--- src/rtl/ar_id_remap_queue.sv ---
// Purpose: buffers AXI AR requests, swaps ARID for an allocator-issued unique ID, forwards them in order.
// Latency: 2 cycles minimum from s_ar push to m_ar valid (push -> alloc_req -> output register).
// Backpressure: s_ar_ready drops when the queue is full; allocator grants stall while the 2-entry output buffer is full.
module ar_id_remap_queue #(
    parameter int ID_WIDTH   = 4,
    parameter int UID_WIDTH  = 8,
    parameter int ADDR_WIDTH = 32,
    parameter int LEN_WIDTH  = 8,
    parameter int DEPTH      = 4,
    parameter int REMAP_EN   = 1
) (
    input  logic                         clk,
    input  logic                         rst,
    // AR channel from the master
    input  logic                         s_ar_valid,
    output logic                         s_ar_ready,
    input  logic [ID_WIDTH-1:0]          s_ar_id,
    input  logic [ADDR_WIDTH-1:0]        s_ar_addr,
    input  logic [LEN_WIDTH-1:0]         s_ar_len,
    input  logic [2:0]                   s_ar_size,
    input  logic [1:0]                   s_ar_burst,
    // AR channel to the slave
    output logic                         m_ar_valid,
    input  logic                         m_ar_ready,
    output logic [UID_WIDTH-1:0]         m_ar_id,
    output logic [ADDR_WIDTH-1:0]        m_ar_addr,
    output logic [LEN_WIDTH-1:0]         m_ar_len,
    output logic [2:0]                   m_ar_size,
    output logic [1:0]                   m_ar_burst,
    // unique-ID allocator
    output logic                         alloc_req,
    output logic [ID_WIDTH-1:0]          alloc_in_id,
    input  logic                         alloc_gnt,
    input  logic [UID_WIDTH-1:0]         unique_id,
    output logic [$clog2(DEPTH+1)-1:0]   occupancy
);

    localparam int PTR_W = (DEPTH > 1) ? $clog2(DEPTH) : 1;
    localparam int CNT_W = $clog2(DEPTH + 1);
    localparam bit REMAP = (REMAP_EN != 0);

    // input queue storage
    logic [ID_WIDTH-1:0]   q_id    [DEPTH];
    logic [ADDR_WIDTH-1:0] q_addr  [DEPTH];
    logic [LEN_WIDTH-1:0]  q_len   [DEPTH];
    logic [2:0]            q_size  [DEPTH];
    logic [1:0]            q_burst [DEPTH];

    logic [PTR_W-1:0] wr_ptr;
    logic [PTR_W-1:0] rd_ptr;
    logic [CNT_W-1:0] count;

    // output buffer storage
    logic [UID_WIDTH-1:0]  ob_id    [2];
    logic [ADDR_WIDTH-1:0] ob_addr  [2];
    logic [LEN_WIDTH-1:0]  ob_len   [2];
    logic [2:0]            ob_size  [2];
    logic [1:0]            ob_burst [2];

    logic       ob_wr;
    logic       ob_rd;
    logic [1:0] out_cnt;

    logic                 push;
    logic                 xfer_ok;
    logic                 xfer;
    logic                 out_pop;
    logic [UID_WIDTH-1:0] xfer_id;

    // Ready is held low while reset is asserted; otherwise it depends only on the registered count.
    assign s_ar_ready = rst && (count != CNT_W'(DEPTH));
    assign push       = s_ar_valid && s_ar_ready;

    // A head entry can move to the output buffer whenever there is room for it.
    assign xfer_ok = (count != '0) && (out_cnt != 2'd2);
    assign xfer    = REMAP ? (xfer_ok && alloc_gnt) : xfer_ok;

    assign alloc_req   = REMAP ? xfer_ok : 1'b0;
    assign alloc_in_id = q_id[rd_ptr];
    assign xfer_id     = REMAP ? unique_id : UID_WIDTH'(q_id[rd_ptr]);

    assign occupancy = count;

    assign m_ar_valid = (out_cnt != 2'd0);
    assign out_pop    = m_ar_valid && m_ar_ready;

    assign m_ar_id    = ob_id[ob_rd];
    assign m_ar_addr  = ob_addr[ob_rd];
    assign m_ar_len   = ob_len[ob_rd];
    assign m_ar_size  = ob_size[ob_rd];
    assign m_ar_burst = ob_burst[ob_rd];

    // Queue storage write; cleared on reset so alloc_in_id reads zero.
    always_ff @(posedge clk or negedge rst) begin
        if (!rst) begin
            for (int i = 0; i < DEPTH; i++) begin
                q_id[i]    <= '0;
                q_addr[i]  <= '0;
                q_len[i]   <= '0;
                q_size[i]  <= '0;
                q_burst[i] <= '0;
            end
        end else if (push) begin
            q_id[wr_ptr]    <= s_ar_id;
            q_addr[wr_ptr]  <= s_ar_addr;
            q_len[wr_ptr]   <= s_ar_len;
            q_size[wr_ptr]  <= s_ar_size;
            q_burst[wr_ptr] <= s_ar_burst;
        end
    end

    // Queue pointers wrap at DEPTH-1 so non-power-of-2 depths work; count tracks push/pop.
    always_ff @(posedge clk or negedge rst) begin
        if (!rst) begin
            wr_ptr <= '0;
            rd_ptr <= '0;
            count  <= '0;
        end else begin
            if (push) begin
                wr_ptr <= (wr_ptr == PTR_W'(DEPTH - 1)) ? '0 : wr_ptr + PTR_W'(1);
            end
            if (xfer) begin
                rd_ptr <= (rd_ptr == PTR_W'(DEPTH - 1)) ? '0 : rd_ptr + PTR_W'(1);
            end
            case ({push, xfer})
                2'b10:   count <= count + CNT_W'(1);
                2'b01:   count <= count - CNT_W'(1);
                default: count <= count;
            endcase
        end
    end

    // Output buffer write; the head entry moves in with its remapped (or zero-extended) ID.
    always_ff @(posedge clk or negedge rst) begin
        if (!rst) begin
            for (int i = 0; i < 2; i++) begin
                ob_id[i]    <= '0;
                ob_addr[i]  <= '0;
                ob_len[i]   <= '0;
                ob_size[i]  <= '0;
                ob_burst[i] <= '0;
            end
        end else if (xfer) begin
            ob_id[ob_wr]    <= xfer_id;
            ob_addr[ob_wr]  <= q_addr[rd_ptr];
            ob_len[ob_wr]   <= q_len[rd_ptr];
            ob_size[ob_wr]  <= q_size[rd_ptr];
            ob_burst[ob_wr] <= q_burst[rd_ptr];
        end
    end

    // Output buffer pointers and occupancy; a simultaneous write and read leaves out_cnt unchanged.
    always_ff @(posedge clk or negedge rst) begin
        if (!rst) begin
            ob_wr   <= 1'b0;
            ob_rd   <= 1'b0;
            out_cnt <= 2'd0;
        end else begin
            if (xfer) begin
                ob_wr <= ~ob_wr;
            end
            if (out_pop) begin
                ob_rd <= ~ob_rd;
            end
            case ({xfer, out_pop})
                2'b10:   out_cnt <= out_cnt + 2'd1;
                2'b01:   out_cnt <= out_cnt - 2'd1;
                default: out_cnt <= out_cnt;
            endcase
        end
    end

endmodule

--- config.mk ---
export PLATFORM = ihp-sg13g2
export DESIGN_NAME = ar_id_remap_queue
export DESIGN_NICKNAME = d
export VERILOG_FILES = /design/src/rtl/ar_id_remap_queue.sv
export SDC_FILE = /design/constraint.sdc
export NUM_CORES = 1
export LEC_CHECK = 0
export BUFFER_PORTS_ARGS = -buffer_cell sg13g2_buf_2
export CAP_MARGIN = 5
export CORE_ASPECT_RATIO = 1.1
export CORE_MARGIN = 20
export CORE_UTILIZATION = 40
export CTS_CLUSTER_DIAMETER = 30
export DETAILED_ROUTE_END_ITERATION = 8
export GPL_ROUTABILITY_DRIVEN = 1
export PLACE_DENSITY_LB_ADDON = 0.12
export SLEW_MARGIN = 40
export SYNTH_ARGS = -nofsm -noshare
export SYNTH_HDL_FRONTEND = slang
export SYNTH_SLANG_ARGS = --single-unit
--- constraint.sdc ---
create_clock -name clk -period 1.3 [get_ports clk]
set_input_delay 0.065 -clock clk [delete_from_list [all_inputs] [get_ports clk]]
set_output_delay 0.065 -clock clk [all_outputs]
set_load 0.03 [all_outputs]
==> metrics.cfg, run 1 <==
[detailed_routing]
drc = 0
drt_iter0_drc = 211
wl_per_cell_um = 34.4
drt_wl_total_um = 44500
antenna_left = 0
route.metal4.wl_um = 79
wl_metal3_um = 21600
metal2Wirelength_um = 22800
viasPerCell = 6.14
top_layer = Metal4
drt-pass1-iter-count = 4
routed-via-count = 7939

[timing]
worst_slew_pin_slew_ns = 0.274
fmax_mhz = 816
rsz0062_at_grt = true
period_needed_ns = 1.23
finalSetupViolations = 0
timing.hold.ws_ns = 0.216
finalSetupTns_ns = 0
hold_violations = 0
slew_violations = 0
slew_headroom_pct = 89.1
fanout_violations = 1
period_share_pct = 94.3
skew_ns = 0.0136

[die]
pin_count = 125
die_y_um = 304
core_region_area_mm2 = 0.0625
dieArea_mm2 = 0.0851
initial_core_util_pct = 40.5
tap_cells = 0
die_x_um = 280
rows = 69

[global_route]
grt_pass1_vias = 9358
grt_max_degree = 17
antenna_found_initial = 0
grt_pass1_wl_um = 68000
grt_use_total_pct = 6.88
grt_overflow = 0

[synth]
ys_seq_area_share_pct = 60.5
synth.cells.most_frequent = mux2_1 (355), dfrbpq_1 (313), mux4_1 (49)
synthDistinctLibCells = 30
syn-instance-count = 840
synth_top_flop_cell = dfrbpq_1
netlist.top_cell.by_area = dfrbpq_1
synth_fp_nets = 902
syn_area_mm2 = 0.0253
netlist.area_leader.share_pct = 60.5
syn_area_per_cell_um2 = 30.1
ys_warn_count = 1
synth.most_common_cell = mux2_1
ys_seq_elements = 313
synthTopCellsByArea = dfrbpq_1 (61%), mux2_1 (25%), mux4_1 (7.4%), buf_8 (2.0%), buf_16 (0.72%)

[cells_and_area]
stdcell_area_mm2 = 0.0342
n_fill_cell = 3070
areaGrowthSynthToFinish_pct = 35.0
drive_above_1_share_pct = 28.5
diodes = 0
final_nets = 1284

[cts]
insertion_delay_ns = 0.41
tritoncts = done
cts_buffers = 101
htreeDepth = 4
cts_root_buf = buf_8
clk_pin_slew_ns = 0.02
cts_sinks = 313
cts_buffer_depth = 3

[setup_path]
start_kind = flop
critical_path_class = flop to output port
required_ns = 1.24
path_max_fanout = 7
cp_data_arrival_time_ns = 1.16
end_kind = output port

[flow_run]
maxCapViolations = 0

[placed_design]
place_area_mm2 = 0.0271
hpwl_um = 31800
io_buffers = 124
gp_congestion = 0.517

[power_and_ir_drop]
p_leak_uw = 2.14
power_density_mw_per_mm2 = 1530
finalPower_uw = 52200
peakVddDrop_v = 0.0160

[min_path]
hp-class = input port to flop

[run_status]
violations = fanout limit
status = finished with violations

final cells by class:
cell class	count	area [µm²]	area share, %
flip-flops and latches	313	15300	44.9
clock inverters	43	310	0.908
inverters	4	21.8	0.0637
repair buffers	341	4060	11.9
clock buffers	130	5550	16.2
multi-input cells	461	8910	26.1
critical path, cell delays in order, from the launching register on:
cell	delay, ns
dfrbpq_2	0.22
buf_8	0.10
buf_8	0.10
mux4_1	0.23
buf_2	0.11
metrics by stage:
step                      cells  setup WS, ns  utilization, %
after global routing       1292       -0.0186            54.7
after detailed placement   1053         0.112            43.4
after CTS                  1288       0.00196            54.6
after global placement     1053         0.140            43.4
after floorplan             840         0.106               -
final                      1292        0.0740            54.7
logic make-up (layout without fill, tap and decap cells):
logic type / count (synthesis) / after routing / synth area share (%)
AOI/OAI and AO/OA: 15 / 15 / 0.616
muxes: 404 / 404 / 32.8
buffers and inverters: 66 / 518 / 4.28
and+or+nand+nor: 34 / 34 / 1.30
xor gates and xnor gates: 8 / 8 / 0.459
DFF: 313 / 313 / 60.5
report_power, final:
| part | switching [µW] | total (µW) | internal [µW] |
|---|---|---|---|
| clock | 4600 | 18300 | 13700 |
| sequential | 1580 | 21300 | 19700 |
| combinational | 5080 | 12600 | 7540 |
state kept, by name, summed over array words and instances, names as in the netlist, 4 cells and up:
signal / count
q_addr: 128
ob_addr: 64
q_burst: 8
ob_len: 16
ob_burst: 4
q_len: 32
q_id: 16
ob_size: 6
ob_id: 16
q_size: 12
cells in the final DEF, fill, tap and decap left out, drive strengths merged:
master / synthesis / layout
or2: 1 / 1
dfrbpq: 313 / 313
o21ai: 4 / 4
a21o: 1 / 1
a21oi: 8 / 8
nor2b: 3 / 3
mux4: 49 / 49
mux2: 355 / 355
and3: 1 / 1
nor4: 1 / 1
nand2b: 1 / 1
nand3: 2 / 2
xor2: 1 / 1
nand3b: 3 / 3
inv: 4 / 47
buf: 62 / 409
dlygate4sd3: 0 / 62
nand2: 7 / 7
xnor2: 7 / 7
nor2: 6 / 6
a221oi: 2 / 2
or4: 1 / 1
nor3: 5 / 5
and2: 3 / 3
timing repair:
item / CTS / global route
hold buffers: 62 / 0
setup buffers: 0 / 4
endpoints found under the hold margin: 220 / 0
gates resized for setup: 20 / 7
setup endpoints to repair: 36 / 21
routing by layer:
layer | up-vias | track usage [%]
Metal2 | 3664 | 15.6
Metal3 | 18 | 12.2
Metal1 | 4257 | -
Metal5 | - | 0
Metal4 | 0 | 0
worst paths after layout:
path,from,end,slack [ns],cells past startpoint
worst max register to register,out_cnt[0],ob_id[11],0.13,6
min in group asynchronous,rst,ob_len[4],0.45,4
worst min register to register,ob_wr,ob_wr,0.31,1
worst max-delay path,rd_ptr[0],alloc_in_id[1],0.07,4
worst min-delay path,m_ar_ready,out_cnt[1],0.22,3
max in group asynchronous,rst,ob_addr[23],0.22,6
No activity file was read; power rests on OpenSTA's default activity.
==> inputs of run 2 (changes only) <==
--- a/config.mk
+++ b/config.mk
@@ -7,2 +7,3 @@
 export LEC_CHECK = 0
+export ABC_AREA = 1
 export BUFFER_PORTS_ARGS = -buffer_cell sg13g2_buf_2
--- a/constraint.sdc
+++ b/constraint.sdc
@@ -3,2 +3,2 @@
 set_output_delay 0.065 -clock clk [all_outputs]
-set_load 0.03 [all_outputs]
+set_load 0.1 [all_outputs]
==> run 2 against run 1 <==
  * The run ends with fanout limit, setup timing unresolved
  * Critical endpoint is now m_ar_size[2]
  * Critical path type unchanged
  * Via count is 47% higher
  * Sequential power is 2% lower
  * Highest routed layer unchanged
  * Clock skew is 0.010 ns higher
  * Non-clock buffer count is 115 higher
  * Utilization is 3.9 points higher
==> metrics.cfg, run 2 <==
[synth]
synth-xor-area-share_pct = 0.557  ; +0.099 points
ys_seq_elements = 313  ; unchanged
netlist.top_cell.by_area = dfrbpq_1
syn-instance-count = 1482  ; +76%
synth.cells.most_frequent = nand2_1 (413), dfrbpq_1 (313), o21ai_1 (303)
syn_area_mm2 = 0.0261  ; +2.9%
syn_area_per_cell_um2 = 17.6  ; -42%
synth_fp_nets = 1544  ; +71%
netlist.area_leader.share_pct = 58.9  ; -1.7 points
synthSimpleGateAreaFrac_pct = 12.4  ; +11 points
synth_top_flop_cell = dfrbpq_1
synthTopCellsByArea = dfrbpq_1 (59%), nand2_1 (12%), o21ai_1 (11%), mux2_1 (3.8%), a21oi_1 (3.4%)
synth.most_common_cell = nand2_1
synth-compound-area-share_pct = 16.0  ; +15 points
muxShareOfSynthArea_pct = 3.76  ; -29 points
ys_seq_area_share_pct = 58.9  ; -1.7 points
synthDistinctLibCells = 23  ; -23%
ys_warn_count = 1  ; unchanged
synth_comb_area_leader = compound AO/OA/AOI/OAI gates

[die]
tap_cells = 0  ; unchanged
initial_core_util_pct = 40.5  ; about the same
die_x_um = 283  ; +1.2%
pin_count = 125  ; unchanged
rows = 70  ; +1.4%
dieArea_mm2 = 0.0872  ; +2.5%
die_y_um = 308  ; +1.2%
core_region_area_mm2 = 0.0643  ; +2.9%

[cells_and_area]
final_nets = 2002  ; +56%
final_common_cell = nand2_1
largest_reg_flops = 128  ; unchanged
reg_top3 = q_addr (128), ob_addr (64), q_len (32)
areaGrowthSynthToFinish_pct = 44.7
diodes = 0  ; unchanged
n_fill_cell = 3221  ; +4.9%
drive_above_1_share_pct = 22.1  ; -6.4 points
regMostFlops = q_addr
final_cell_mix = nand2_1 (407), dfrbpq_1 (307), o21ai_1 (303)
fin_util_pct = 58.7  ; +3.9 points

[global_route]
grt_pass1_wl_um = 82400  ; +21%
grt_use_total_pct = 7.95  ; +1.1 points
grt_overflow = 0  ; unchanged
grt_max_degree = 17  ; unchanged
grt_pass1_vias = 12300  ; +31%
antenna_found_initial = 0  ; unchanged

[timing]
period_share_pct = 101  ; +6.7 points
worst_slew_pin_slew_ns = 0.317  ; +0.0425 ns
period_needed_ns = 1.31  ; +0.0872 ns
slew_violations = 0  ; unchanged
slew_headroom_pct = 87.4  ; -1.7 points
finalSetupTns_ns = -0.0132  ; -0.0132 ns
skew_ns = 0.0237  ; +0.0101 ns
setup_ws_ns = -0.0132  ; -0.0872 ns
timing.hold.ws_ns = 0.0813  ; -0.135 ns
fanout_violations = 1  ; unchanged
fmax_mhz = 761  ; -6.6%
rsz0062_at_grt = true
finalSetupViolations = 1  ; +1
hold_violations = 0  ; unchanged

[setup_path]
cp_data_arrival_time_ns = 1.25  ; +0.09 ns
path_max_fanout = 8  ; +1
required_ns = 1.24  ; about the same
path_cells = buf_16, buf_4, buf_8, o21ai_1, buf_16
path_buf_inv = 4  ; +1
path_delay_family = buffers and inverters
cp_common_cell = buf_16
crit_slowest_cell = o21ai_1
start_kind = flop
cp_slowest_stage_delay_ns = 0.21  ; -0.02 ns
end_kind = output port
critical_path_class = flop to output port

[cts]
cts_buffer_depth = 3  ; unchanged
cts_buffers = 108  ; +6.9%
insertion_delay_ns = 0.42  ; about the same
cts_sinks = 313  ; unchanged
htreeDepth = 4  ; unchanged
cts_root_buf = buf_8
tritoncts = done
clk_pin_slew_ns = 0.02  ; about the same

[power_and_ir_drop]
finalPower_uw = 58800  ; +13%
power_density_mw_per_mm2 = 1560  ; +2.1%
p_leak_uw = 2.06  ; -3.6%
peakVddDrop_v = 0.0384  ; +140%

[placed_design]
gp_congestion = 0.496  ; -4.0%
io_buffers = 124  ; unchanged
hpwl_um = 38300  ; +20%
place_ws_ns = 0.0110  ; -0.101 ns

[min_path]
hp-class = input port to flop

[run_status]
violations = fanout limit, setup timing
status = finished with violations

[detailed_routing]
drt-pass1-iter-count = 5  ; +1
routed-via-count = 11700  ; +47%
antenna_left = 0  ; unchanged
viasPerCell = 5.82  ; -5.3%
wl_per_cell_um = 26.4  ; -23%
drt_iter0_drc = 447  ; +110%
drc = 0  ; unchanged
drt_wl_total_um = 53200  ; +20%

[flow_run]
maxCapViolations = 0  ; unchanged

run 2: cell types whose count changed after synthesis, moves of 3 or more:
cell      before  now
a21oi_1        7   99
a22oi_1        0   49
buf_1         14   32
buf_2         11   25
buf_4         11   22
inv_1          4  109
mux2_1       355   54
mux4_1        49    0
nand2_1        7  413
nand2_2        0    5
nand3_1        2    5
nand3b_1       3    0
nor3_1         3    0
o21ai_1        4  303
run 2: power by group:
group / switching, µW / internal (µW)
Combinational: 10900 / 8940
Clock: 4570 / 13700
Sequential: 1400 / 19400
run 2: per-layer routing:
metal | track usage, % | vias to the layer above | routed length (µm)
Metal5 | 0 | - | 0
Metal4 | 0.0846 | 0 | 709
Metal3 | 12.8 | 121 | 23600
Metal2 | 19.7 | 5413 | 28900
Metal1 | - | 6173 | -
run 2: worst min-delay path, stage by stage:
cell	delay [ns]
buf_2	0.10
nand3_1	0.07
buf_4	0.10
nor2b_2	0.05
xnor2_1	0.07
run 2: path summary, 6_finish.rpt:
path / start / end / slack, ns / cells after the start
max: ob_rd / m_ar_size[2] / -0.01 / 5
min: rst / wr_ptr[1] / 0.08 / 5
max reg2reg: occupancy[0] / q_id[5] / 0.07 / 10
min reg2reg: q_size[5] / q_size[5] / 0.28 / 2
max in group asynchronous: rst / q_addr[48] / 0.52 / 5
min in group asynchronous: rst / q_addr[99] / 0.16 / 3
run 2: logic make-up (layout without fill, tap and decap cells):
| group | count (synthesis) | count (layout) |
|---|---|---|
| AO/OA/AOI/OAI | 451 | 451 |
| flip-flops | 313 | 313 |
| buffers and inverters | 218 | 747 |
| XOR/XNOR | 10 | 10 |
| multiplexers | 54 | 54 |
| AND/OR/NAND/NOR | 436 | 436 |
run 2: final cells by class:
type | instances | area (µm²) | area share (%)
Timing Repair Buffer | 456 | 7300 | 19.4
Clock inverter | 50 | 310 | 0.823
Inverter | 110 | 617 | 1.64
Sequential cell | 313 | 15300 | 40.7
Clock buffer | 131 | 5530 | 14.7
Multi-Input combinational cell | 951 | 8590 | 22.8
run 2: repair_timing:
item	4_1_cts	5_1_grt
hold buffers	60	0
setup buffers	7	21
endpoints found under the setup margin	97	257
hold endpoints to repair	217	0
resized for setup	68	83
pin swaps	30	20
run 2: per-stage QoR:
| stage | cell area, µm² | cells |
|---|---|---|
| 2_1_floorplan | 26100 | 1482 |
| 3_3_place_gp | 29700 | 1742 |
| 3_5_place_dp | 29700 | 1742 |
| 4_1_cts | 37100 | 1990 |
| 5_1_grt | 37700 | 2011 |
| 6_report | 37700 | 2011 |
==> inputs of run 3 (changes only) <==
Settings changed: ABC_AREA 1 to 0.
==> run 3 against run 2 <==
  * The run ends with fanout limit unresolved
  * Clock power about the same
  * Sequential cell count unchanged
  * Combinational power about the same
  * Wire length decreased by 15%
  * Hold slack got worse by 0.034 ns
  * Clock-buffer cell count decreased by 5
  * Maximum frequency increased by 6.7%
  * Die area decreased by 2.4%
  * Utilization decreased by 1.4 points
  * Largest cell class unchanged
==> metrics.cfg, run 3 (synthesis results as in run 1) <==
[setup_path]
required_ns = 1.24  ; about the same
critical_path_class = flop to output port
path_max_fanout = 5  ; -3
start_kind = flop
cp_slowest_stage_delay_ns = 0.20  ; about the same
end_kind = output port
cp_data_arrival_time_ns = 1.17  ; -0.08 ns
cp_common_cell = buf_16
path_cells = buf_4, buf_16, buf_16, mux2_2, buf_16
crit_slowest_cell = mux2_2

[cells_and_area]
drive_above_1_share_pct = 29.7  ; +7.6 points
regMostFlops = q_addr
largest_reg_flops = 128  ; unchanged
reg_top3 = q_addr (128), ob_addr (64), q_len (32)
areaGrowthSynthToFinish_pct = 41.3
diodes = 0  ; unchanged
final_nets = 1292  ; -35%
stdcell_area_mm2 = 0.0358  ; -5.1%
n_fill_cell = 2900  ; -10%
seq_area_mm2 = 0.0153  ; unchanged
fin_util_pct = 57.3  ; -1.4 points
multi_input_area_mm2 = 0.00894  ; +4.1%
instances_no_fill = 1294  ; -36%
final_common_cell = mux2_1
final_cell_mix = mux2_1 (338), dfrbpq_1 (307), buf_16 (153)

[die]
die_y_um = 304  ; -1.2%
rows = 69  ; -1.4%
core_region_area_mm2 = 0.0625  ; -2.8%
pin_count = 125  ; unchanged
initial_core_util_pct = 40.5  ; about the same
tap_cells = 0  ; unchanged
die_x_um = 280  ; -1.2%
dieArea_mm2 = 0.0851  ; -2.4%

[global_route]
antenna_found_initial = 0  ; unchanged
grt_overflow = 0  ; unchanged
grt_pass1_vias = 9344  ; -24%
grt_max_degree = 17  ; unchanged
grt_pass1_wl_um = 69400  ; -16%
grt_use_total_pct = 7.01  ; -0.94 points

[power_and_ir_drop]
pwr-share-comb_pct = 33.8  ; about the same
power_density_mw_per_mm2 = 1650  ; +6.1%
p_leak_uw = 2.11  ; +2.1%
p_sw_uw = 15200  ; -9.7%
intPower_uw = 44000  ; +4.9%
peakVddDrop_v = 0.0162  ; -58%
p_clk_share_pct = 30.2  ; -0.8 points
pwr-share-seq_pct = 36.0  ; +0.7 points
switching_share_pct = 25.7  ; -3.0 points

[timing]
rsz0062_at_grt = true
setup_ws_ns = 0.0687  ; +0.0819 ns
finalSetupTns_ns = 0  ; +0.0132 ns
skew_ns = 0.00913  ; -0.0146 ns
worst_slew_pin_slew_ns = 0.245  ; -0.0711 ns
hold_violations = 0  ; unchanged
slew_violations = 0  ; unchanged
finalSetupViolations = 0  ; -1
period_needed_ns = 1.23  ; -0.0819 ns
fmax_mhz = 812  ; +6.7%
slew_headroom_pct = 90.2  ; +2.8 points
fanout_violations = 1  ; unchanged
period_share_pct = 94.7  ; -6.3 points

[run_status]
status = finished with violations
violations = fanout limit

[detailed_routing]
viasPerCell = 6.19  ; +6.3%
top_layer = Metal4
metal2Wirelength_um = 24000  ; -17%
drc = 0  ; unchanged
wl_per_cell_um = 35.0  ; +32%
drt_wl_total_um = 45300  ; -15%
antenna_left = 0  ; unchanged
drt_iter0_drc = 207  ; -54%
routed-via-count = 8005  ; -32%
route.metal4.wl_um = 83  ; -88%
wl_metal3_um = 21200  ; -9.9%
drt-pass1-iter-count = 4  ; -1

[placed_design]
dp.cells = 1050  ; -40%
place_area_mm2 = 0.0283  ; -4.7%
hpwl_um = 31800  ; -17%
place_ws_ns = 0.127  ; +0.116 ns
gp_congestion = 0.514  ; +3.7%
io_buffers = 124  ; unchanged

[cts]
cts_buffer_depth = 3  ; unchanged
clk_pin_slew_ns = 0.02  ; about the same
htreeDepth = 4  ; unchanged
cts_root_buf = buf_8
insertion_delay_ns = 0.40  ; -0.02 ns
tritoncts = done
cts_buffers = 105  ; -2.8%
cts_sinks = 313  ; unchanged

[min_path]
hp-class = input port to flop

[flow_run]
maxCapViolations = 0  ; unchanged

## run 3: final timing paths
kind | from | to | slack (ns) | cells after the start
max in group asynchronous | rst | ob_addr[1] | 0.62 | 5
hold reg to reg | ob_wr | ob_wr | 0.30 | 1
setup / recovery | ob_rd | m_ar_len[1] | 0.07 | 5
setup reg to reg | occupancy[0] | ob_id[11] | 0.12 | 6
min in group asynchronous | rst | occupancy[1] | 0.13 | 3
hold / removal | rst | wr_ptr[0] | 0.05 | 5
## run 3: critical path, delay by kind of cell, from the launching register on
kind                   cells  cell delay [ns]
DFF                        1             0.19
buffers and inverters      4             0.37
muxes                      1             0.20
## run 3: cell type report
type / count / share of cell area (%)
Clock buffer: 126 / 15.1
Clock inverter: 45 / 0.816
Inverter: 4 / 0.0608
Multi-Input combinational cell: 461 / 25.0
Sequential cell: 313 / 42.9
Timing Repair Buffer: 345 / 16.1
## run 3: per-layer routing
| layer | global-route usage (%) | vias up |
|---|---|---|
| Metal1 | - | 4265 |
| Metal2 | 16.2 | 3722 |
| Metal3 | 12.2 | 18 |
| Metal4 | 0 | 0 |
| Metal5 | 0 | - |
## run 3: timing repair
action / in CTS / in global routing
hold endpoints to repair: 218 / 0
endpoints found under the setup margin: 57 / 54
setup buffers: 4 / 9
hold buffers: 60 / 0
resized for setup: 54 / 36
## run 3: power groups by stage
stage | registers [µW] | logic [µW] | clock network, µW
final | 21300 | 20000 | 17900
after global routing | 21700 | 21000 | 18400
after CTS | 21400 | 19400 | 18000
after detailed placement | 21400 | 18500 | 0
after global placement | 21400 | 18500 | 0
after floorplan | 20900 | 12800 | 0
## run 3: per-stage QoR
stage / power, µW / hold WS, ns
floorplan: 33600 / 0.146
global placement: 39900 / 0.256
detailed placement: 40000 / 0.250
CTS: 58800 / 0.0390
global route: 61100 / 0.0468
finish: 59200 / 0.0476
